The PDK used here is ASAP7 with modified .lib files: the timing, capacitance and power values were changed, while the .lef, .gds and wire RC files are unchanged. All results below are for the modified .lib, and differ from what the original PDK gives.

$ cat config.mk
export PLATFORM = asap7
export DESIGN_NAME = argmax_scheduler
export DESIGN_NICKNAME = d
export VERILOG_FILES = /design/src/rtl/fc_pkg.sv /design/src/rtl/score_compare.sv /design/src/rtl/argmax_scheduler.sv
export SDC_FILE = /design/constraint.sdc
export NUM_CORES = 1
export LEC_CHECK = 0
export ABC_AREA = 0
export BC_NLDM_LIB_FILES = /design/modified/asap7sc7p5t_AO_RVT_FF_nldm_211120.lib /design/modified/asap7sc7p5t_INVBUF_RVT_FF_nldm_220122.lib /design/modified/asap7sc7p5t_OA_RVT_FF_nldm_211120.lib /design/modified/asap7sc7p5t_SIMPLE_RVT_FF_nldm_211120.lib /design/modified/asap7sc7p5t_SEQ_RVT_FF_nldm_220123.lib
export BUFFER_PORTS_ARGS = -buffer_cell BUFx2_ASAP7_75t_R
export CAP_MARGIN = 0
export CORE_ASPECT_RATIO = 1.75
export CORE_UTILIZATION = 50
export CORNER = BC
export DETAILED_ROUTE_END_ITERATION = 10
export GPL_TIMING_DRIVEN = 0
export PLACE_DENSITY = 0.72
export SYNTH_ARGS = -nofsm -noshare
export SYNTH_HDL_FRONTEND = slang
export SYNTH_SLANG_ARGS = --single-unit
$ cat constraint.sdc
# times in ps, capacitances in fF
create_clock -name clk -period 270 [get_ports clk]
set_input_delay 54 -clock clk [delete_from_list [all_inputs] [get_ports clk]]
set_output_delay 54 -clock clk [all_outputs]
set_load 1 [all_outputs]
$ cat src/rtl/fc_pkg.sv
// rtl/fc_pkg.sv - shared types and constants for the FC output stage
package fc_pkg;

  // Controller states for the sequential argmax
  typedef enum logic [1:0] {
    IDLE  = 2'd0,
    ACCUM = 2'd1,
    HOLD  = 2'd2
  } argmax_state_t;

  // Default score width (two's-complement signed fixed point)
  localparam int DATA_W_DEF = 16;

  // Width of the class index presented on class_out
  localparam int IDX_W = 16;

endpackage

$ cat src/rtl/score_compare.sv
// rtl/score_compare.sv - signed strict greater-than of two scores
module score_compare #(
  parameter int DATA_W = 16
) (
  input  logic [DATA_W-1:0] a_i,
  input  logic [DATA_W-1:0] b_i,
  output logic              gt_o
);

  // Strict compare so that equal scores never displace the earlier index
  assign gt_o = $signed(a_i) > $signed(b_i);

endmodule

$ cat src/rtl/argmax_scheduler.sv
// rtl/argmax_scheduler.sv - sequential argmax over a stream of class scores (option: ARGMAX_SCORE_OUT_EN)
module argmax_scheduler
  import fc_pkg::*;
#(
  parameter int NUM_CLASSES = 10,
  parameter int DATA_W      = DATA_W_DEF
) (
  input  logic              clk,
  input  logic              rst_n,
  input  logic              start,
  input  logic              in_valid,
  output logic              in_ready,
  input  logic [DATA_W-1:0] in_data,
  input  logic              in_last,
  output logic              out_valid,
  input  logic              out_ready,
  output logic [IDX_W-1:0]  class_out,
`ifdef ARGMAX_SCORE_OUT_EN
  output logic [DATA_W-1:0] score_out,
`endif
  output logic              err,
  output logic              busy
);

  argmax_state_t     state_q;
  logic [IDX_W-1:0]  count_q;
  logic [IDX_W-1:0]  count_d;
  logic [IDX_W-1:0]  best_idx_q;
  logic [DATA_W-1:0] best_val_q;
  logic              in_ready_q;
  logic              out_valid_q;
  logic              busy_q;
  logic              err_q;

  logic              gt;
  logic              take_new;
  logic              cnt_end;
  logic              term;

  // The single shared comparator: incoming score against the running best
  score_compare #(
    .DATA_W(DATA_W)
  ) u_cmp (
    .a_i (in_data),
    .b_i (best_val_q),
    .gt_o(gt)
  );

  // Beat bookkeeping: first beat always loads, later beats load only on a strict win
  always_comb begin
    count_d  = count_q + IDX_W'(1);
    cnt_end  = (count_q == IDX_W'(NUM_CLASSES - 1));
    term     = in_last || cnt_end;
    take_new = (count_q == '0) || gt;
  end

  // Controller FSM with registered handshake, status and result outputs
  always_ff @(posedge clk or negedge rst_n) begin
    if (!rst_n) begin
      state_q     <= IDLE;
      count_q     <= '0;
      best_idx_q  <= '0;
      best_val_q  <= '0;
      in_ready_q  <= 1'b0;
      out_valid_q <= 1'b0;
      busy_q      <= 1'b0;
      err_q       <= 1'b0;
    end else begin
      case (state_q)
        IDLE: begin
          if (start) begin
            state_q    <= ACCUM;
            count_q    <= '0;
            best_idx_q <= '0;
            best_val_q <= '0;
            err_q      <= 1'b0;
            in_ready_q <= 1'b1;
            busy_q     <= 1'b1;
          end
        end
        ACCUM: begin
          if (in_valid) begin
            count_q <= count_d;
            if (take_new) begin
              best_val_q <= in_data;
              best_idx_q <= count_q;
            end
            if (term) begin
              state_q     <= HOLD;
              in_ready_q  <= 1'b0;
              out_valid_q <= 1'b1;
              // Length mismatch: producer's marker and our count disagree
              err_q       <= in_last ^ cnt_end;
            end
          end
        end
        HOLD: begin
          if (out_ready) begin
            state_q     <= IDLE;
            out_valid_q <= 1'b0;
            busy_q      <= 1'b0;
          end
        end
        default: begin
          state_q     <= IDLE;
          in_ready_q  <= 1'b0;
          out_valid_q <= 1'b0;
          busy_q      <= 1'b0;
        end
      endcase
    end
  end

  assign in_ready  = in_ready_q;
  assign out_valid = out_valid_q;
  assign busy      = busy_q;
  assign err       = err_q;
  assign class_out = best_idx_q;
`ifdef ARGMAX_SCORE_OUT_EN
  assign score_out = best_val_q;
`endif

endmodule

$ cat asap7_excerpts/config.mk
# Excerpt of asap7/config.mk
# The design's config.mk overrides what is set with ?=.
export DONT_USE_CELLS          = *x1p*_ASAP7* *xp*_ASAP7*
export DONT_USE_CELLS          += SDF* ICG*
export PLACE_DENSITY ?= 0.60
export MIN_ROUTING_LAYER       ?= M2
export MIN_CLK_ROUTING_LAYER   ?= M4
export MAX_ROUTING_LAYER       ?= M7
$ cat asap7_excerpts/tech.lef
# Excerpt of asap7/lef/asap7_tech_1x_201209.lef
LAYER M2
  TYPE ROUTING ;
  DIRECTION HORIZONTAL ;
  WIDTH 0.018 ;
  PITCH 0.045 0.036 ;
END M2
LAYER M3
  TYPE ROUTING ;
  DIRECTION VERTICAL ;
  PITCH 0.036 ;
  WIDTH 0.018 ;
END M3
LAYER M4
  TYPE ROUTING ;
  DIRECTION HORIZONTAL ;
  PITCH 0.048 ;
  WIDTH 0.024 ;
END M4
LAYER M5
  TYPE ROUTING ;
  DIRECTION VERTICAL ;
  PITCH 0.048 ;
  WIDTH 0.024 ;
END M5
LAYER M6
  TYPE ROUTING ;
  DIRECTION HORIZONTAL ;
  PITCH 0.064 ;
  WIDTH 0.032 ;
END M6
LAYER M7
  TYPE ROUTING ;
  DIRECTION VERTICAL ;
  PITCH 0.064 ;
  WIDTH 0.032 ;
  TYPE ROUTING ;
  DIRECTION VERTICAL ;
END M7
# Excerpt of asap7/lef/asap7sc7p5t_28_R_1x_220121a.lef
SITE asap7sc7p5t
  CLASS CORE ;
  SIZE 0.054 BY 0.270 ;
END asap7sc7p5t
$ cat asap7_excerpts/setRC.tcl
# Excerpt of asap7/setRC.tcl
# kohm/um and fF/um, for estimates until the routed wires are extracted.
set_layer_rc -layer M2 -resistance 4.62311E-02 -capacitance 1.84542E-01
set_layer_rc -layer M3 -resistance 3.63251E-02 -capacitance 1.53955E-01
set_layer_rc -layer M4 -resistance 2.03083E-02 -capacitance 1.89434E-01
set_layer_rc -layer M5 -resistance 1.93005E-02 -capacitance 1.71593E-01
set_layer_rc -layer M6 -resistance 1.18619E-02 -capacitance 1.76146E-01
set_layer_rc -layer M7 -resistance 1.25311E-02 -capacitance 1.47030E-01
set_wire_rc -signal -resistance 3.23151E-02 -capacitance 1.73323E-01
set_wire_rc -clock -resistance 5.13971E-02 -capacitance 1.44549E-01
$ cat asap7_excerpts/modified/cells.lib
/* modified .lib (not the original values) */
/* An excerpt, not the whole library; the values are the modified ones that the flow read. Cells:
   for some kinds of gate, the type with the most total area after synthesis of run 1. It also
   covers part of the worst setup path after synthesis of run 1. Delay tables are given for some
   arcs of that path, cut to the rows and columns near its slews and loads. Of an arc's conditions,
   only those that set its delay on the path are kept. Further tables are examples, with their first
   few index points only. All files have the units and conditions of the first. Everything else is
   left out. */
/* /design/modified/asap7sc7p5t_AO_RVT_FF_nldm_211120.lib (modified) */
library (asap7sc7p5t_AO_RVT_FF_nldm_211120) {
  delay_model : table_lookup;
  capacitive_load_unit (1,ff);
  leakage_power_unit : "1pW";
  time_unit : "1ps";
  voltage_unit : "1V";
  input_threshold_pct_fall : 50;
  input_threshold_pct_rise : 50;
  nom_voltage : 0.77;
  output_threshold_pct_fall : 50;
  output_threshold_pct_rise : 50;
  slew_lower_threshold_pct_fall : 10;
  slew_lower_threshold_pct_rise : 10;
  slew_upper_threshold_pct_fall : 90;
  slew_upper_threshold_pct_rise : 90;
  lu_table_template (delay_template_7x7_x1) {
    variable_1 : input_net_transition;
    variable_2 : total_output_net_capacitance;
  }
  power_lut_template (power_template_7x7_x1) {
    variable_1 : input_transition_time;
    variable_2 : total_output_net_capacitance;
  }
  cell (AO32x2_ASAP7_75t_R) {
    area : 0.13122;
    leakage_power () {
      value : 82.1625;
    }
    pin (Y) {
      direction : output;
      function : "(A1 * A2 * A3) + (B1 * B2)";
      timing () {
        related_pin : "B1";
        timing_sense : positive_unate;
        timing_type : combinational;
        when : "(A1 * A2 * !A3 * B2)";
        cell_rise (delay_template_7x7_x1) {
          index_1 ("10, 20, 40");
          index_2 ("1.44, 2.88");
          values ( \
            "27.6018, 31.4395", \
            "31.1761, 34.9782", \
            "37.4005, 41.2693" \
          );
        }
      }
      internal_power () {
        related_pin : "B2";
        when : "(!A1 * !A2 * !A3 * B1)";
        rise_power (power_template_7x7_x1) {
          index_1 ("5, 10");
          index_2 ("1.44, 2.88");
          values ( \
            "0.233916, 0.239329", \
            "0.229205, 0.234968" \
          );
        }
      }
    }
    pin (A1) {
      direction : input;
      capacitance : 0.612495;
    }
    pin (A2) {
      direction : input;
      capacitance : 0.511803;
    }
    pin (A3) {
      direction : input;
      capacitance : 0.563764;
    }
    pin (B1) {
      direction : input;
      capacitance : 0.531221;
    }
    pin (B2) {
      direction : input;
      capacitance : 0.483558;
    }
  }
}
/* /design/modified/asap7sc7p5t_INVBUF_RVT_FF_nldm_220122.lib (modified) */
library (asap7sc7p5t_INVBUF_RVT_FF_nldm_211120) {
  lu_table_template (delay_template_7x7_x1) {
    variable_1 : input_net_transition;
    variable_2 : total_output_net_capacitance;
  }
  power_lut_template (power_template_7x7_x1) {
    variable_1 : input_transition_time;
    variable_2 : total_output_net_capacitance;
  }
  cell (BUFx6f_ASAP7_75t_R) {
    area : 0.1458;
    leakage_power () {
      value : 213.963;
    }
    pin (Y) {
      direction : output;
      function : "A";
      timing () {
        related_pin : "A";
        timing_sense : positive_unate;
        timing_type : combinational;
        cell_rise (delay_template_7x7_x1) {
          index_1 ("20, 40");
          index_2 ("2.88, 5.76");
          values ( \
            "23.0885, 25.6702", \
            "28.333, 30.987" \
          );
        }
      }
    }
    pin (A) {
      direction : input;
      capacitance : 1.57313;
    }
  }
  cell (INVx1_ASAP7_75t_R) {
    area : 0.04374;
    leakage_power () {
      value : 23.1575;
    }
    pin (Y) {
      direction : output;
      function : "!A";
      timing () {
        related_pin : "A";
        timing_sense : negative_unate;
        timing_type : combinational;
        cell_rise (delay_template_7x7_x1) {
          index_1 ("5, 10");
          index_2 ("0.72, 1.44");
          values ( \
            "4.63325, 6.39499", \
            "5.95176, 7.89517" \
          );
        }
      }
      internal_power () {
        related_pin : "A";
        rise_power (power_template_7x7_x1) {
          index_1 ("5, 10");
          index_2 ("0.72, 1.44, 2.88");
          values ( \
            "0.160797, 0.165606, 0.169552", \
            "0.15482, 0.157715, 0.160644" \
          );
        }
      }
    }
    pin (A) {
      direction : input;
      capacitance : 0.840971;
    }
  }
}
/* /design/modified/asap7sc7p5t_OA_RVT_FF_nldm_211120.lib (modified) */
library (asap7sc7p5t_OA_RVT_FF_nldm_211120) {
  lu_table_template (delay_template_7x7_x1) {
    variable_1 : input_net_transition;
    variable_2 : total_output_net_capacitance;
  }
  cell (OAI21x1_ASAP7_75t_R) {
    area : 0.11664;
    leakage_power () {
      value : 78.7542;
    }
    pin (Y) {
      direction : output;
      function : "(!A1 * !A2) + (!B)";
      timing () {
        related_pin : "A1";
        timing_sense : negative_unate;
        timing_type : combinational;
        cell_rise (delay_template_7x7_x1) {
          index_1 ("5, 10, 20");
          index_2 ("0.72, 1.44, 2.88");
          values ( \
            "6.40424, 8.01363, 11.1275", \
            "7.6688, 9.25294, 12.3763", \
            "9.7792, 11.7386, 15.0843" \
          );
        }
      }
    }
    pin (A1) {
      direction : input;
      capacitance : 1.33835;
    }
    pin (A2) {
      direction : input;
      capacitance : 1.16523;
    }
    pin (B) {
      direction : input;
      capacitance : 1.4892;
    }
  }
}
/* /design/modified/asap7sc7p5t_SIMPLE_RVT_FF_nldm_211120.lib (modified) */
library (asap7sc7p5t_SIMPLE_RVT_FF_nldm_250407) {
  lu_table_template (delay_template_7x7) {
    variable_1 : input_net_transition;
    variable_2 : total_output_net_capacitance;
  }
  cell (AND3x1_ASAP7_75t_R) {
    area : 0.08748;
    cell_leakage_power : 45.1376;
    leakage_power () {
      value : 45.1376;
    }
    pin (Y) {
      direction : output;
      function : "(A * B * C)";
    }
    pin (A) {
      direction : input;
      capacitance : 0.829719;
    }
    pin (B) {
      direction : input;
      capacitance : 0.777808;
    }
    pin (C) {
      direction : input;
      capacitance : 0.81968;
    }
  }
  cell (AND4x1_ASAP7_75t_R) {
    area : 0.10206;
    pin (Y) {
      direction : output;
      function : "(A * B * C * D)";
      timing () {
        related_pin : "A";
        timing_sense : positive_unate;
        timing_type : combinational;
        cell_rise (delay_template_7x7) {
          index_1 ("20, 40, 80");
          index_2 ("0.72, 1.44");
          values ( \
            "18.6821, 21.0363", \
            "21.7851, 24.1837", \
            "26.3371, 28.6981" \
          );
        }
      }
    }
    pin (A) {
      direction : input;
      capacitance : 0.835139;
    }
    pin (B) {
      direction : input;
      capacitance : 0.779601;
    }
    pin (C) {
      direction : input;
      capacitance : 0.777381;
    }
    pin (D) {
      direction : input;
      capacitance : 0.800171;
    }
  }
  cell (AND4x2_ASAP7_75t_R) {
    area : 0.11664;
    pin (Y) {
      direction : output;
      function : "(A * B * C * D)";
      timing () {
        related_pin : "D";
        timing_sense : positive_unate;
        timing_type : combinational;
        cell_rise (delay_template_7x7) {
          index_1 ("5, 10, 20");
          index_2 ("2.88, 5.76");
          values ( \
            "24.2424, 28.6107", \
            "24.7544, 29.1212", \
            "25.6102, 29.9754" \
          );
        }
      }
    }
    pin (A) {
      direction : input;
      capacitance : 0.834197;
    }
    pin (B) {
      direction : input;
      capacitance : 0.779325;
    }
    pin (C) {
      direction : input;
      capacitance : 0.776436;
    }
    pin (D) {
      direction : input;
      capacitance : 0.798954;
    }
  }
  cell (MAJx2_ASAP7_75t_R) {
    area : 0.13122;
    cell_leakage_power : 100.611;
    leakage_power () {
      value : 100.611;
    }
    pin (Y) {
      direction : output;
      function : "(A * B) + (A * C) + (B * C)";
      timing () {
        related_pin : "A";
        timing_sense : positive_unate;
        timing_type : combinational;
        cell_rise (delay_template_7x7) {
          index_1 ("5, 10, 20");
          index_2 ("1.44, 2.88");
          values ( \
            "14.2339, 16.4361", \
            "15.471, 17.6698", \
            "17.9182, 20.1104" \
          );
        }
      }
    }
    pin (A) {
      direction : input;
      capacitance : 0.851515;
    }
    pin (B) {
      direction : input;
      capacitance : 1.6134;
    }
    pin (C) {
      direction : input;
      capacitance : 1.38941;
    }
  }
  cell (NAND2x1_ASAP7_75t_R) {
    area : 0.08748;
    cell_leakage_power : 80.3251;
    leakage_power () {
      value : 80.3251;
    }
    pin (Y) {
      direction : output;
      function : "(!A) + (!B)";
      timing () {
        related_pin : "A";
        timing_sense : negative_unate;
        timing_type : combinational;
        cell_rise (delay_template_7x7) {
          index_1 ("5, 10, 20");
          index_2 ("0.72, 1.44");
          values ( \
            "7.057, 8.87905", \
            "8.54852, 10.3815", \
            "11.1878, 13.3687" \
          );
        }
      }
    }
    pin (A) {
      direction : input;
      capacitance : 1.30557;
    }
    pin (B) {
      direction : input;
      capacitance : 1.30747;
    }
  }
  cell (NOR2x1_ASAP7_75t_R) {
    area : 0.08748;
    cell_leakage_power : 41.7443;
    leakage_power () {
      value : 41.7443;
    }
    pin (Y) {
      direction : output;
      function : "(!A * !B)";
      timing () {
        related_pin : "A";
        timing_sense : negative_unate;
        timing_type : combinational;
        cell_rise (delay_template_7x7) {
          index_1 ("5, 10");
          index_2 ("0.72, 1.44, 2.88");
          values ( \
            "5.83477, 7.45926, 10.6366", \
            "6.88282, 8.55916, 11.7524" \
          );
        }
      }
    }
    pin (A) {
      direction : input;
      capacitance : 1.24196;
    }
    pin (B) {
      direction : input;
      capacitance : 1.25878;
    }
  }
  cell (OR3x1_ASAP7_75t_R) {
    area : 0.08748;
    cell_leakage_power : 104.842;
    leakage_power () {
      value : 104.842;
    }
    pin (Y) {
      direction : output;
      function : "(A) + (B) + (C)";
      timing () {
        related_pin : "A";
        timing_sense : positive_unate;
        timing_type : combinational;
        cell_rise (delay_template_7x7) {
          index_1 ("5, 10, 20");
          index_2 ("0.72, 1.44, 2.88");
          values ( \
            "8.88712, 10.7388, 14.2096", \
            "10.1391, 11.9931, 15.4705", \
            "11.8491, 13.7299, 17.2549" \
          );
        }
      }
    }
    pin (A) {
      direction : input;
      capacitance : 0.862877;
    }
    pin (B) {
      direction : input;
      capacitance : 0.809407;
    }
    pin (C) {
      direction : input;
      capacitance : 0.853074;
    }
  }
  cell (TIEHIx1_ASAP7_75t_R) {
    area : 0.04374;
    cell_leakage_power : 1.15889;
    leakage_power () {
      value : 1.15889;
    }
    pin (H) {
      direction : output;
      function : "1";
    }
  }
  cell (XOR2x2_ASAP7_75t_R) {
    area : 0.16038;
    cell_leakage_power : 157.72;
    leakage_power () {
      value : 157.72;
    }
    pin (Y) {
      direction : output;
      function : "(A * !B) + (!A * B)";
      timing () {
        related_pin : "A";
        timing_sense : non_unate;
        timing_type : combinational;
        cell_rise (delay_template_7x7) {
          index_1 ("5, 10, 20");
          index_2 ("1.44, 2.88");
          values ( \
            "18.7767, 20.8782", \
            "19.9694, 22.0742", \
            "22.0438, 24.1503" \
          );
        }
      }
    }
    pin (A) {
      direction : input;
      capacitance : 1.27466;
    }
    pin (B) {
      direction : input;
      capacitance : 1.38463;
    }
  }
}
/* /design/modified/asap7sc7p5t_SEQ_RVT_FF_nldm_220123.lib (modified) */
library (asap7sc7p5t_SEQ_RVT_FF_nldm_220123) {
  lu_table_template (delay_template_7x7) {
    variable_1 : input_net_transition;
    variable_2 : total_output_net_capacitance;
  }
  power_lut_template (passive_power_template_7x1) {
    variable_1 : input_transition_time;
  }
  cell (DFFASRHQNx1_ASAP7_75t_R) {
    area : 0.37908;
    leakage_power () {
      value : 253.592;
    }
    pin (QN) {
      direction : output;
      function : "IQN";
      timing () {
        related_pin : "CLK";
        timing_sense : non_unate;
        timing_type : rising_edge;
        cell_rise (delay_template_7x7) {
          index_1 ("5, 10, 20");
          index_2 ("2.88, 5.76");
          values ( \
            "43.064, 52.0646", \
            "44.4851, 53.4837", \
            "47.0032, 56.0047" \
          );
        }
      }
    }
    pin (CLK) {
      direction : input;
      capacitance : 0.674224;
      internal_power () {
        when : "(!D * !RESETN * !SETN * !QN)";
        rise_power (passive_power_template_7x1) {
          index_1 ("5, 10");
          values ( \
            "0.32781, 0.323067" \
          );
        }
      }
    }
    pin (D) {
      direction : input;
      capacitance : 0.835395;
    }
    pin (RESETN) {
      direction : input;
      capacitance : 1.0759;
    }
    pin (SETN) {
      direction : input;
      capacitance : 1.56038;
    }
    ff (IQN,IQNN) {
      clear : "!SETN";
      clocked_on : "CLK";
      next_state : "!D";
      preset : "!RESETN";
    }
  }
}
(results with the modified .lib)
---- Use of the excerpt's cells after synthesis of run 1 ----
cells by type
  library cell                   number  area of all instances (µm²)
  DFFASRHQNx1                    54      20.470
  AO32x2                         30      3.937
  INVx1                          53      2.318
  XOR2x2                         11      1.764
  OAI21x1                        13      1.516
  AND3x1                         15      1.312
  NAND2x1                        13      1.137
  OR3x1                          10      0.875
  AND4x1                         6       0.612
  NOR2x1                         6       0.525
  BUFx6f                         3       0.437
  MAJx2                          2       0.262
  AND4x2                         1       0.117
  TIEHIx1                        1       0.044
  types not in the excerpt (23)  73      7.961
  all cells                      291     43.288

---- Slew, load and delay along the worst setup path after synthesis of run 1 ----
OpenSTA, ideal clock, no wires.
start of the path
  path type ............................... flip-flop to flip-flop
  clock arrival at the launching flip-flop .. 0.0 ps
arc by arc
  library cell  timing arc  transitions   slew at the input (ps)  output load (fF)  cell delay (ps)  output arrival (ps)
  DFFASRHQNx1   CLK -> QN   rise -> rise  0.0                     5.45              49.7             49.7
  AND4x1        A -> Y      rise -> rise  39.1                    0.71              21.6             71.3
  AND5x1        E -> Y      rise -> rise  8.9                     0.80              24.6             95.9
  AND4x2        D -> Y      rise -> rise  10.9                    3.71              26.1             122.0
  AND3x4        C -> Y      rise -> rise  15.9                    1.98              17.7             139.7
  AND3x1        C -> Y      rise -> rise  8.0                     1.09              15.5             155.2
  AO31x2        B -> Y      rise -> rise  9.2                     4.72              29.9             185.1
  BUFx6f        A -> Y      rise -> rise  23.5                    5.31              26.2             211.2
  AO32x2        B1 -> Y     rise -> rise  13.8                    0.84              27.4             238.6
at the end point
  arrival time ............................ 238.6 ps
  data required time ...................... 256.0 ps
  slack ................................... 17.4 ps

(results with the modified .lib)
==> results.md, run 1 <==
Status:
- The run finished with clean final reports.

STA:
- The final period utilization is 0.988.
- Setup violations remaining at the end of the flow were counted as 0.
- Setup repair after global routing could not meet its margin everywhere.
- The worst path in the final design needs a cycle of 267 ps, including I/O delays and setup.
- The worst pin sits at a relative slew slack of 0.708.
- At the pin with the least slew margin, the transition time is 93.3 ps.
- The final count of pins violating max slew is 0.
- The worst-case clock skew is 5.51 ps.
- Hold is met by 5.98 ps.
- The final-report hold violation count is 0.
- The achievable frequency is 3750 MHz.

Setup path:
- STA classifies the critical path endpoint as a register.
- The worst endpoint data arrival time is 325 ps.
- Along the worst path, the maximum fanout reaches 10.
- The category of the worst setup path launch point is a register.
- At the worst endpoint, the required time is 329 ps.
- Traced cell by cell, the critical path runs through AND4x1 -> AND5x1 -> AND4x2 -> AND3x4 -> AND3x1 -> AO31x2 -> BUFx6f -> AO32x2.
- The setup check on the worst reg-to-reg path leaves a slack of 3 ps.
- The largest incremental delay on the critical path is 56 ps.
- The type of the worst setup path is register to register.
- The slowest stage of the critical path is the DFFASRHQNx1 cell.

Clocking:
- After clock tree synthesis, the clock-pin slew on the worst setup and hold paths is 37 ps.
- The longest clock path from root to sink contains 2 buffers.
- Clock latency on the worst-skew pair, taken at its later pin, is 72 ps.
- The TritonCTS clock tree is built.
- The H-tree generated during clock tree synthesis spans 2 levels.
- The cell at the root of the clock tree is BUFx4.
- The CTS buffer count is 5.
- The clock net sink count is 54.

Synth:
- Yosys instantiated no cell more often than DFFASRHQNx1.
- Counting instances in the post-synthesis netlist gives the leading cell types as DFFASRHQNx1 (54), INVx1 (53), AO32x2 (30).
- After synthesis, the netlist uses 37 different library cells.
- In the synthesized netlist the async set-or-reset flop fraction comes to 1.00.
- Synthesis produced a netlist whose cell count is 291.
- The cell type contributing the most total cell area after synthesis is DFFASRHQNx1.
- The most used flip-flop cell after synthesis is DFFASRHQNx1.
- The top cell type's share of synthesized area is 0.473.
- Dividing the synthesized area by the synthesized cell count gives 0.149 sq um.
- For this run, the number of Yosys warnings is 1.
- Yosys attributes the largest share of cell area to DFFASRHQNx1 (47%), AO32x2 (9.1%), INVx1 (5.4%), XOR2x2 (4.1%), OAI21x1 (3.5%).
- The share of the Yosys chip area taken by registers is 0.473.
- Summing every instance area after synthesis gives 43.3 sq um.
- The synthesized flop and latch total is 54.

GRT:
- The first global-routing pass estimated 1350 microns of wire.
- The number of global-route vias before repair came to 3106.
- In the global route stage, overall resource usage came out at 0.0826.
- Entering global routing, the biggest net connects 23 pins.
- The total grt overflow is 0.

Detailed routing:
- The wire length per cell after detailed routing is 1.69 microns.
- The aggregate routed wire length is 825 microns.
- The iteration-0 DRC count of the detailed router is 98.
- In the routed design, unresolved DRC markers number 0.
- The residual antenna-violating net count after detailed routing is 0.
- Summing over every cut layer, the via total after detailed routing is 3056.
- Using the TritonRoute via totals, the vias-per-cell ratio works out to 6.26.
- The number of iterations in the first detailed-routing pass is 2.

Floorplanning:
- The initial cell density of the core is 0.511.
- The total area inside the core boundary comes to 84.6 sq um.
- In this run the horizontal extent of the chip is 9.03 microns.
- Row generation in the floorplan step produced 45 rows.
- Measured along the y axis, the die boundary spans 14.3 microns.
- The floorplan step defined a die boundary enclosing 129 sq um.
- The number of ports placed on the die boundary is 42.

Job:
- The max-capacitance violation count is 0.

Final layout:
- The number of nets in the layout is 420.
- Fill cells in the final layout number 511.
- The area growth from synthesis to final layout is 22.1%.
- 0 antenna diodes ended up in the layout.
- The area of all placed cells without fillers is 52.9 sq um.
- The layout cell share with drive strength beyond 1 is 0.357.

Pwr:
- The analysis attributes to cell leakage a power of 24.2 nW.
- The power per cell area is 21100 nW/um^2.
- The peak ir drop on the vdd network is 0.00462 V.

Place:
- In this run the cell area measured after placement is 51.9 sq um.
- The congestion estimate from routability-driven global placement came to 0.532.
- The count of input and output buffers is 41.
- After legalization and detailed placement, the total HPWL measured 658 microns.

Hold path:
- The classification of the worst-slack hold path is primary input to register.
## final cells by class
cell class	instances	area, sq um	area share
Clock buffer	7	0.656	0.0124
Multi-Input combinational cell	170	19.2	0.363
Tap cell	90	2.62	0.0497
Buffer	12	1.20	0.0226
Timing Repair Buffer	47	3.95	0.0748
Sequential cell	54	20.5	0.387
Inverter	54	2.39	0.0452
Tie cell	54	2.36	0.0447
## worst paths after layout
check / from / to / cells past startpoint
max: count_q[9]$_DFFE_PN0P_ / class_out[11]$_DFFE_PN0P_ / 8
min: start / state_q[0]$_DFFE_PN0P_ / 2
max reg2reg: count_q[9]$_DFFE_PN0P_ / class_out[11]$_DFFE_PN0P_ / 8
min reg2reg: out_valid$_DFFE_PN0P_ / out_valid$_DFFE_PN0P_ / 3
max in group asynchronous: rst_n / class_out[12]$_DFFE_PN0P_ / 3
min in group asynchronous: rst_n / out_valid$_DFFE_PN0P_ / 2
## worst max-delay path: cells and delay by family, from the launching register on
kind | cells | cell delay [ps]
flops | 1 | 56
compound gates | 2 | 60
buf+inv | 1 | 27
simple gates | 5 | 108
## per-layer routing
layer	GRT usage	vias to the layer above	wire length, microns
M4	0.0217	28	56
M3	0.199	131	494
M7	0	-	0
M1	-	1182	-
M2	0.144	1715	246
M6	0	0	0
M5	0.0296	0	28
## repair_timing
item / CTS / global route
cloned: 0 / 0
endpoints found under the setup margin: 25 / 30
resized for setup: 0 / 1
hold buffers: 1 / 1
hold endpoints to repair: 10 / 1
setup buffers: 1 / 1
pin swaps: 0 / 23
## cells by family after synthesis
family / count (synthesis) / synth area share
XOR/XNOR: 15 / 0.0556
other: 1 / 0.00101
buffers and inverters: 66 / 0.0825
adder cells (fa/ha/maj): 2 / 0.00606
AO/OA/AOI/OAI: 79 / 0.222
flip-flops: 54 / 0.473
AND/OR/NAND/NOR: 74 / 0.160
## state kept, by name (all words and copies together), names as in the netlist
register / flops
in_ready: 1
busy: 1
state_q: 2
class_out: 16
err: 1
out_valid: 1
best_val_q: 16
count_q: 16
## where the power goes
| part | leakage, nW | switching, mW | total [mW] | internal [mW] |
|---|---|---|---|---|
| logic | 16.3 | 0.287 | 0.570 | 0.283 |
| registers | 7.54 | 0.0758 | 0.386 | 0.310 |
| clock network | 0.383 | 0.110 | 0.158 | 0.0479 |
| total | 24.2 | 0.473 | 1.11 | 0.641 |
## stage by stage
stage               setup TNS [ps]  worst slack (ps)  power, mW  cells  utilization
floorplan                        0              17.4      0.866    344            -
global route                 -11.3             -3.14       1.15    488        0.624
CTS                              0              1.79       1.12    486        0.622
global placement              -265             -9.44      0.952    475        0.605
finish                           0              3.20       1.11    488        0.624
detailed placement            -270             -9.37      0.962    477        0.613
## placed cells by master, fill, tap and decap left out, types with 6 or more instances in the layout
cell type    Yosys  routed
AO21x1          14      14
XOR2x2          11      11
OR3x1           10      10
AND4x1           6       6
NOR2x1           6       6
DFFASRHQNx1     54      54
TIEHIx1          1      54
NAND2x1         13      13
BUFx2            4      49
AO32x2          30      30
AND2x2          11      11
AND3x1          15      15
OAI21x1         13      13
BUFx3            4       6
INVx1           53      52
Power figures use the tool's default switching activity.
==> inputs of run 2 (changes only) <==
--- a/config.mk
+++ b/config.mk
@@ -15,6 +15,9 @@
 export DETAILED_ROUTE_END_ITERATION = 10
 export GPL_TIMING_DRIVEN = 0
 export PLACE_DENSITY = 0.72
+export SETUP_SLACK_MARGIN = 40.0
 export SYNTH_ARGS = -nofsm -noshare
 export SYNTH_HDL_FRONTEND = slang
+export SYNTH_HIERARCHICAL = 1
+export SYNTH_MINIMUM_KEEP_SIZE = 0
 export SYNTH_SLANG_ARGS = --single-unit
(results with the modified .lib)
==> run 2 against run 1 <==
Net effect:
- the flow now finishes with violations (negative setup slack)
- global-route usage is 0.17 points higher
- cell count is 8.4% higher
- area after synthesis increased by 4.2%
- largest cell class unchanged
- largest power group unchanged
- highest routed layer unchanged
==> results.md, run 2 <==
Status:
- The run finished, with violations left.
- The final reports fail on negative setup slack.

Synth:
- The share of synthesized area in the top cell type comes to 0.454.
- The yosys synthesis warning count is 33.
- Of all flip-flops after synthesis, the portion carrying an async set or reset was 1.00.
- Counting instances in the post-synthesis netlist gives the leading cell types as INVx1 (63), DFFASRHQNx1 (54), AO21x1 (36).
- The netlist area before placement is 45.1 sq um.
- The number of different library cells used by synthesis comes to 41.
- The synthesized flop and latch total is 54.
- The post-synthesis sequential area ratio is 0.454.
- The synthesized instance count is 327.
- By instance count, the leading cell after synthesis is INVx1.
- The largest total area in the synthesized netlist belongs to DFFASRHQNx1.
- A synthesized cell averages 0.138 sq um.
- Ranked by total cell area, the synthesized netlist is headed by DFFASRHQNx1 (45%), AO21x1 (7.0%), AND3x1 (6.4%), INVx1 (6.1%), OAI21x1 (4.7%).
- In the synthesized netlist the dominant register cell turns out to be DFFASRHQNx1.

Clocking:
- Buffers inserted during clock tree synthesis total 5.
- CTS built an H-tree with a depth of 2.
- The register clock-pin slew on the reported worst setup and hold paths is 39 ps.
- The longest clock path from root to sink contains 2 buffers.
- The tree is rooted in a BUFx4.
- TritonCTS built the clock tree.
- The clock reaches the later pin of the worst-skew pair after 76 ps.
- For this design, the sink count on the clock tree is 54.

GRT:
- Entering global routing, the biggest net connects 23 pins.
- The first global-routing pass estimated 1440 microns of wire.
- The total grt overflow is 0.
- The number of global-route vias before repair is 3202.
- Across every metal layer, demand over resource in global routing totals 0.0844.

Setup path:
- The highest-delay cell along the critical path is DFFASRHQNx1.
- The category of the worst setup path launch point is a register.
- The signal on the critical path passes through INVx2 -> XOR2x2 -> AO221x1 -> AO21x1 -> AOI221x1 -> OA222x2 -> OR3x1 -> OA211x2 -> BUFx6f -> BUFx6f -> AND3x1 -> AO21x1.
- The register-to-register setup slack is -29 ps.
- The largest incremental delay on the critical path is 46 ps.
- The kind of cell adding the most delay to the critical path is compound AO/OA/AOI/OAI gates.
- Of all nets on the critical path, the largest fanout is 10.
- Counting buffers and inverters, the worst setup path is 12 cells deep.
- At the worst endpoint, the required time is 330 ps.
- The type of the worst setup path is register to register.
- Data arrives at the worst endpoint at 359 ps.
- The sort of element at the end of the critical path is a register.
- The number of buffers and inverters on the critical path is 3.
- For the worst flop-to-flop path, the logic depth is 12.

Floorplanning:
- The placeable core region is 88.5 sq um.
- The floorplan step set the die height to 14.6 microns.
- 42 I/O pins were placed.
- The floorplan step defined a die boundary enclosing 134 sq um.
- The initial cell density of the core is 0.509.
- The cell row count is 46.
- From left edge to right edge, the die measures 9.18 microns.

Place:
- Summing all placed instances gives a cell area of 53.9 sq um.
- Summed over all nets, the half-perimeter wirelength after detailed placement is 683 microns.
- In this run the tool buffered the top-level ports with 40 buffer cells.
- The number of placed cells counting well taps is 514.
- The final RePlAce weighted congestion is 0.546.

Detailed routing:
- For this block, the routed nets add up to 884 microns of wire.
- Once detail routing completed, the nets flagged for antenna violations numbered 0.
- The number of iterations in the first detailed-routing pass is 4.
- The first routing iteration left 92 violations.
- The final route contains 3197 vias.
- After detailed routing, the average wire length per cell comes to 1.67 microns.
- In the routed layout, each cell is associated on average with a via count of 6.04.
- After detailed routing, the number of remaining DRC violations is 0.

Pwr:
- Overall power consumption after layout is estimated at 1.43 mW.
- The leakage dissipation is 27.4 nW.
- Across the VDD grid, the largest voltage drop is 0.00674 V.
- Dividing total power by cell area gives a power density of 25700 nW/um^2.

Job:
- The max-capacitance violation count is 0.

Final layout:
- The diode insertion count for antenna repair is 0.
- After the last flow step, the layout net total stands at 458.
- In the layout the commonest cells are INVx1 (60), DFFASRHQNx1 (54), TIEHIx1 (54).
- For this run, the number of standard cells in the final layout without fillers is 529.
- After routing the design area is 55.7 sq um.
- Leaving out fill and tap cells, the most frequent cell in the layout is INVx1.
- The layout cell share with drive strength beyond 1 is 0.309.
- Compared with the post-synthesis result, the final layout area differs by 23.4%.

STA:
- The final count of pins violating max slew was 0.
- The achievable frequency is 3350 MHz.
- Summed over all failing endpoints, the final setup total negative slack is -776 ps.
- The smallest hold slack is 8.23 ps.
- The slew of the pin with the lowest slew margin is 102 ps.
- Clock skew on the completed layout was measured at 7.46 ps.
- Dividing the final minimum period by the clock period gives 1.11.
- The headroom to the max-slew limit is 0.680.
- The final-report hold violation count is 0.
- Setup violations remaining at the end of the flow were counted as 31.
- After layout, the worst setup slack is -28.5 ps.
- Setup repair after global routing could not meet its margin everywhere.
- The final critical path time including I/O delays and setup is 299 ps.

Hold path:
- The hold-critical path depth is 3.
- The worst hold path belongs to the class primary input to register.
-- run 2: cell count changes after synthesis, sizes merged, moves of 3 or more --
cell / delta
AO32: -30
AO21: +22
AND3: +17
INV: +11
OA21: +8
BUF: +5
OAI21: +5
XOR2: -4
AND4: -3
NAND2: -3
OA211: +3
OR4: +3
-- run 2: where the power goes --
part           switching [mW]  leakage [nW]  internal [mW]
Clock                   0.123         0.453         0.0524
Combinational           0.442          19.2          0.401
Sequential             0.0502          7.73          0.359
-- run 2: kinds of logic (layout without fill, tap and decap cells) --
kind of cell    Yosys count  count (layout)  synth area share
compound gates           87              87             0.205
xor+xnor                 13              13            0.0469
fa+ha+maj                 4               4            0.0120
buf+inv                  82             139             0.103
flops                    54              54             0.454
other cells               1              54          0.000970
simple gates             86              86             0.178
-- run 2: worst paths after layout --
kind                                                 from                          to
min in group asynchronous                           rst_n   class_out[10]$_DFFE_PN0P_
worst max-delay path            best_val_q[3]$_DFFE_PN0P_  best_val_q[12]$_DFFE_PN0P_
worst min-delay path                            out_ready      state_q[1]$_DFFE_PN0P_
worst max register to register  best_val_q[3]$_DFFE_PN0P_  best_val_q[12]$_DFFE_PN0P_
worst min register to register     count_q[6]$_DFFE_PN0P_      count_q[6]$_DFFE_PN0P_
max in group asynchronous                           rst_n             err$_DFFE_PN0P_
-- run 2: worst register-to-register path, stage by stage, from the launching register on --
cell,delay [ps]
DFFASRHQNx1,46
INVx2,11
XOR2x2,16
AO221x1,30
AO21x1,23
AOI221x1,14
OA222x2,25
OR3x1,13
OA211x2,18
BUFx6f,25
BUFx6f,30
AND3x1,18
AO21x1,15
-- run 2: metal layers --
layer	part of all wire	vias up	routed length, microns	GRT usage
M1	-	1252	-	-
M2	0.32	1772	282	0.152
M3	0.58	138	514	0.204
M4	0.060	35	53	0.0178
M5	0.036	0	32	0.0308
M6	0	0	0	0
M7	0	-	0	0
-- run 2: stage by stage --
| step | utilization | setup slack (ps) |
|---|---|---|
| after floorplan | - | -10.0 |
| after global placement | 0.601 | -53.8 |
| after detailed placement | 0.609 | -54.4 |
| after CTS | 0.624 | -26.2 |
| after global routing | 0.629 | -38.4 |
| final | 0.629 | -28.5 |
-- run 2: area by class of cell --
class / instances / area [sq um]
Tap cell: 92 / 2.68
Tie cell: 54 / 2.36
Inverter: 65 / 2.92
Clock inverter: 2 / 0.146
Timing Repair Buffer: 49 / 4.27
Sequential cell: 54 / 20.5
Clock buffer: 6 / 0.627
Fill cell: 499 / 32.9
Multi-Input combinational cell: 190 / 20.1
Buffer: 17 / 2.13
-- run 2: timing repair --
item                                   in CTS  in global routing
endpoints found under the hold margin      11                  0
setup endpoints to repair                  37                 37
setup buffers                               4                  0
cloned                                      1                  1
resized for setup                           4                  7
hold buffers                                1                  0
pin swaps                                   6                  5
==> inputs of run 3 (changes only) <==
--- a/config.mk
+++ b/config.mk
@@ -13,7 +13,6 @@
 export CORE_UTILIZATION = 50
 export CORNER = BC
 export DETAILED_ROUTE_END_ITERATION = 10
-export GPL_TIMING_DRIVEN = 0
 export PLACE_DENSITY = 0.72
 export SETUP_SLACK_MARGIN = 40.0
 export SYNTH_ARGS = -nofsm -noshare
(results with the modified .lib)
==> run 3 against run 2 <==
Net effect:
- the flow still finishes with violations (negative setup slack)
- core utilization shrank 1.5 points
- count of clock-buffer cells in the layout down 1
- clock skew is 2.3 ps lower
- sequential power rose by 1%
- total power shrank 2.8%
- via count up 0.28%
- critical endpoint is now class_out[8]$_DFFE_PN0P_
- largest power group unchanged
==> results.md, run 3 (synthesis results as in run 2) <==
Floorplanning:
- The region available for standard cell placement spans 88.5 sq um.
- The initial cell density of the core is 0.509.
- The number of ports placed on the die boundary is 42.
- The die covers 134 sq um.
- In this run the horizontal extent of the chip is 9.18 microns.
- The floorplan has 46 rows.
- In this run the vertical extent of the chip is 14.6 microns.

Status:
- The final reports fail on negative setup slack.
- The flow ran to the end, but the final reports show violations.

Hold path:
- The classification of the worst-slack hold path is primary input to register.
- The worst hold path startpoint is out_ready.

Setup path:
- The category of the worst setup path launch point is a register.
- The sort of element at the end of the critical path is a register.
- The reg-to-reg critical path startpoint is best_val_q[9]$_DFFE_PN0P_.
- The critical path startpoint is best_val_q[9]$_DFFE_PN0P_.
- In this run the worst path has a maximum fanout of 14.
- By startpoint and endpoint, the worst setup path is classified as register to register.
- The worst endpoint data arrival time is 346 ps.
- The required time of the critical path is 332 ps.

Detailed routing:
- Before antenna repair, the detailed router went through 4 iterations.
- The residual antenna-violating net count after detailed routing is 0.
- The number of vias per cell is 6.11.
- The detailed router placed 3206 vias in this run.
- The wire length per cell after detailed routing is 1.66 microns.
- The aggregate routed wire length is 873 microns.
- In the routed design, unresolved DRC markers number 0.
- The detailed router finished its first iteration with 95 violations.

Final layout:
- In the final layout, flip-flops and latches occupy 20.5 sq um.
- Leaving out fill and tap cells, the most frequent cell in the layout is INVx1.
- The top cell types in the final layout, fill and taps aside, are INVx1 (61), DFFASRHQNx1 (54), TIEHIx1 (54).
- In the final layout, the share of cells above drive strength 1 is 0.296.
- The diode insertion count for antenna repair is 0.
- The non-filler instance count after layout is 525.
- The area growth from synthesis to final layout is 20.5%.
- The filler cell count is 509.
- The multi-input combinational cells in the finished layout cover a total of 19.9 sq um.
- The number of nets in the layout is 454.

STA:
- The final count of pins violating max slew is 0.
- Measured against its own limit, the worst slew margin works out to 0.687.
- The final critical path time including I/O delays and setup is 284 ps.
- The post-layout worst setup margin is -14.2 ps.
- After routing, the total negative slack on setup checks comes to -320 ps.
- Setup violations remaining at the end of the flow were counted as 31.
- At the pin with the least slew margin, the transition time is 100 ps.
- Setup repair after global routing could not meet its margin everywhere.
- Timing would allow up to 3520 MHz.
- The smallest hold slack is 8.81 ps.
- Clock skew on the completed layout was measured at 5.14 ps.
- The final-report hold violation count is 0.
- The final period utilization is 1.05.

Clocking:
- The TritonCTS clock tree is built.
- The register clock-pin slew on the reported worst setup and hold paths is 39 ps.
- Clock tree synthesis found a total of 54 sinks.
- Counting along the longest clock path gives a buffer depth of 2.
- The clock latency of the later-clocked register in the worst-skew pair is 74 ps.
- The depth of the CTS H-tree is 2.
- The cell at the root of the clock tree is BUFx4.
- The CTS buffer count is 5.

Pwr:
- The total power is 1.39 mW.
- The worst-case IR drop observed on VDD is 0.00624 V.
- Summed over all cells, the static leakage comes to 25.7 nW.
- Dividing total power by cell area gives a power density of 25600 nW/um^2.

GRT:
- The number of global-route vias before repair was 3096.
- The pin count of the biggest net entering global routing is 32.
- The global-route wire length before repair is 1430 microns.
- The global router's overall resource usage is 0.0826.
- Summed over all layers, the global routing overflow is 0.

Job:
- The max-capacitance violation count is 0.

Place:
- The count of input and output buffers is 41.
- The wire-length estimate of the detail-placed layout is 672 microns.
- The number of placed cells counting well taps is 512.
- The pre-CTS setup slack is -36.9 ps.
- The final RePlAce weighted congestion is 0.551.
## run 3: path summary, 6_finish.rpt
| kind | endpoint | slack, ps | cells after the start |
|---|---|---|---|
| max | class_out[8]$_DFFE_PN0P_ | -14 | 12 |
| min | state_q[1]$_DFFE_PN0P_ | 9 | 3 |
| max reg2reg | class_out[8]$_DFFE_PN0P_ | -14 | 12 |
| min reg2reg | count_q[6]$_DFFE_PN0P_ | 46 | 1 |
| max in group asynchronous | out_valid$_DFFE_PN0P_ | 166 | 3 |
| min in group asynchronous | best_val_q[9]$_DFFE_PN0P_ | 12 | 2 |
## run 3: layer usage
metal	track usage	vias to the layer above	wire length (microns)
M1	-	1245	-
M2	0.154	1766	283
M3	0.198	164	502
M4	0.0166	31	53
M5	0.0280	0	33
M6	0	0	0
M7	0	-	0
## run 3: timing repair
action | CTS | global route
pin swaps | 1 | 0
hold endpoints to repair | 10 | 0
setup buffers | 0 | 4
resized for setup | 4 | 0
setup endpoints to repair | 32 | 33
hold buffers | 1 | 0
## run 3: cell type report
type | count | share of cell area
Sequential cell | 54 | 0.377
Multi-Input combinational cell | 190 | 0.367
Timing Repair Buffer | 62 | 0.0966
Inverter | 65 | 0.0534
Tap cell | 92 | 0.0494
Tie cell | 54 | 0.0435
Clock buffer | 5 | 0.00939
Clock inverter | 3 | 0.00402
## run 3: report_power, final
| group | switching, mW | internal [mW] |
|---|---|---|
| logic | 0.426 | 0.377 |
| clock network | 0.124 | 0.0471 |
| registers | 0.0557 | 0.359 |
## run 3: stage by stage
stage / cell area (sq um) / utilization
3_5_place_dp: 53.0 / 0.599
5_1_grt: 54.3 / 0.614
3_3_place_gp: 53.0 / 0.599
4_1_cts: 54.0 / 0.610
2_1_floorplan: 47.6 / -
6_report: 54.3 / 0.614
## run 3: critical path, stage by stage (launching register included)
cell	delay, ps
DFFASRHQNx1	46
INVx2	10
XNOR2x1	12
OA211x2	23
OA211x2	23
NAND2x1	10
AOI221x1	13
OA222x2	24
OR3x1	21
OA211x2	28
BUFx6f	34
OAI21x1	8
OA21x2	15
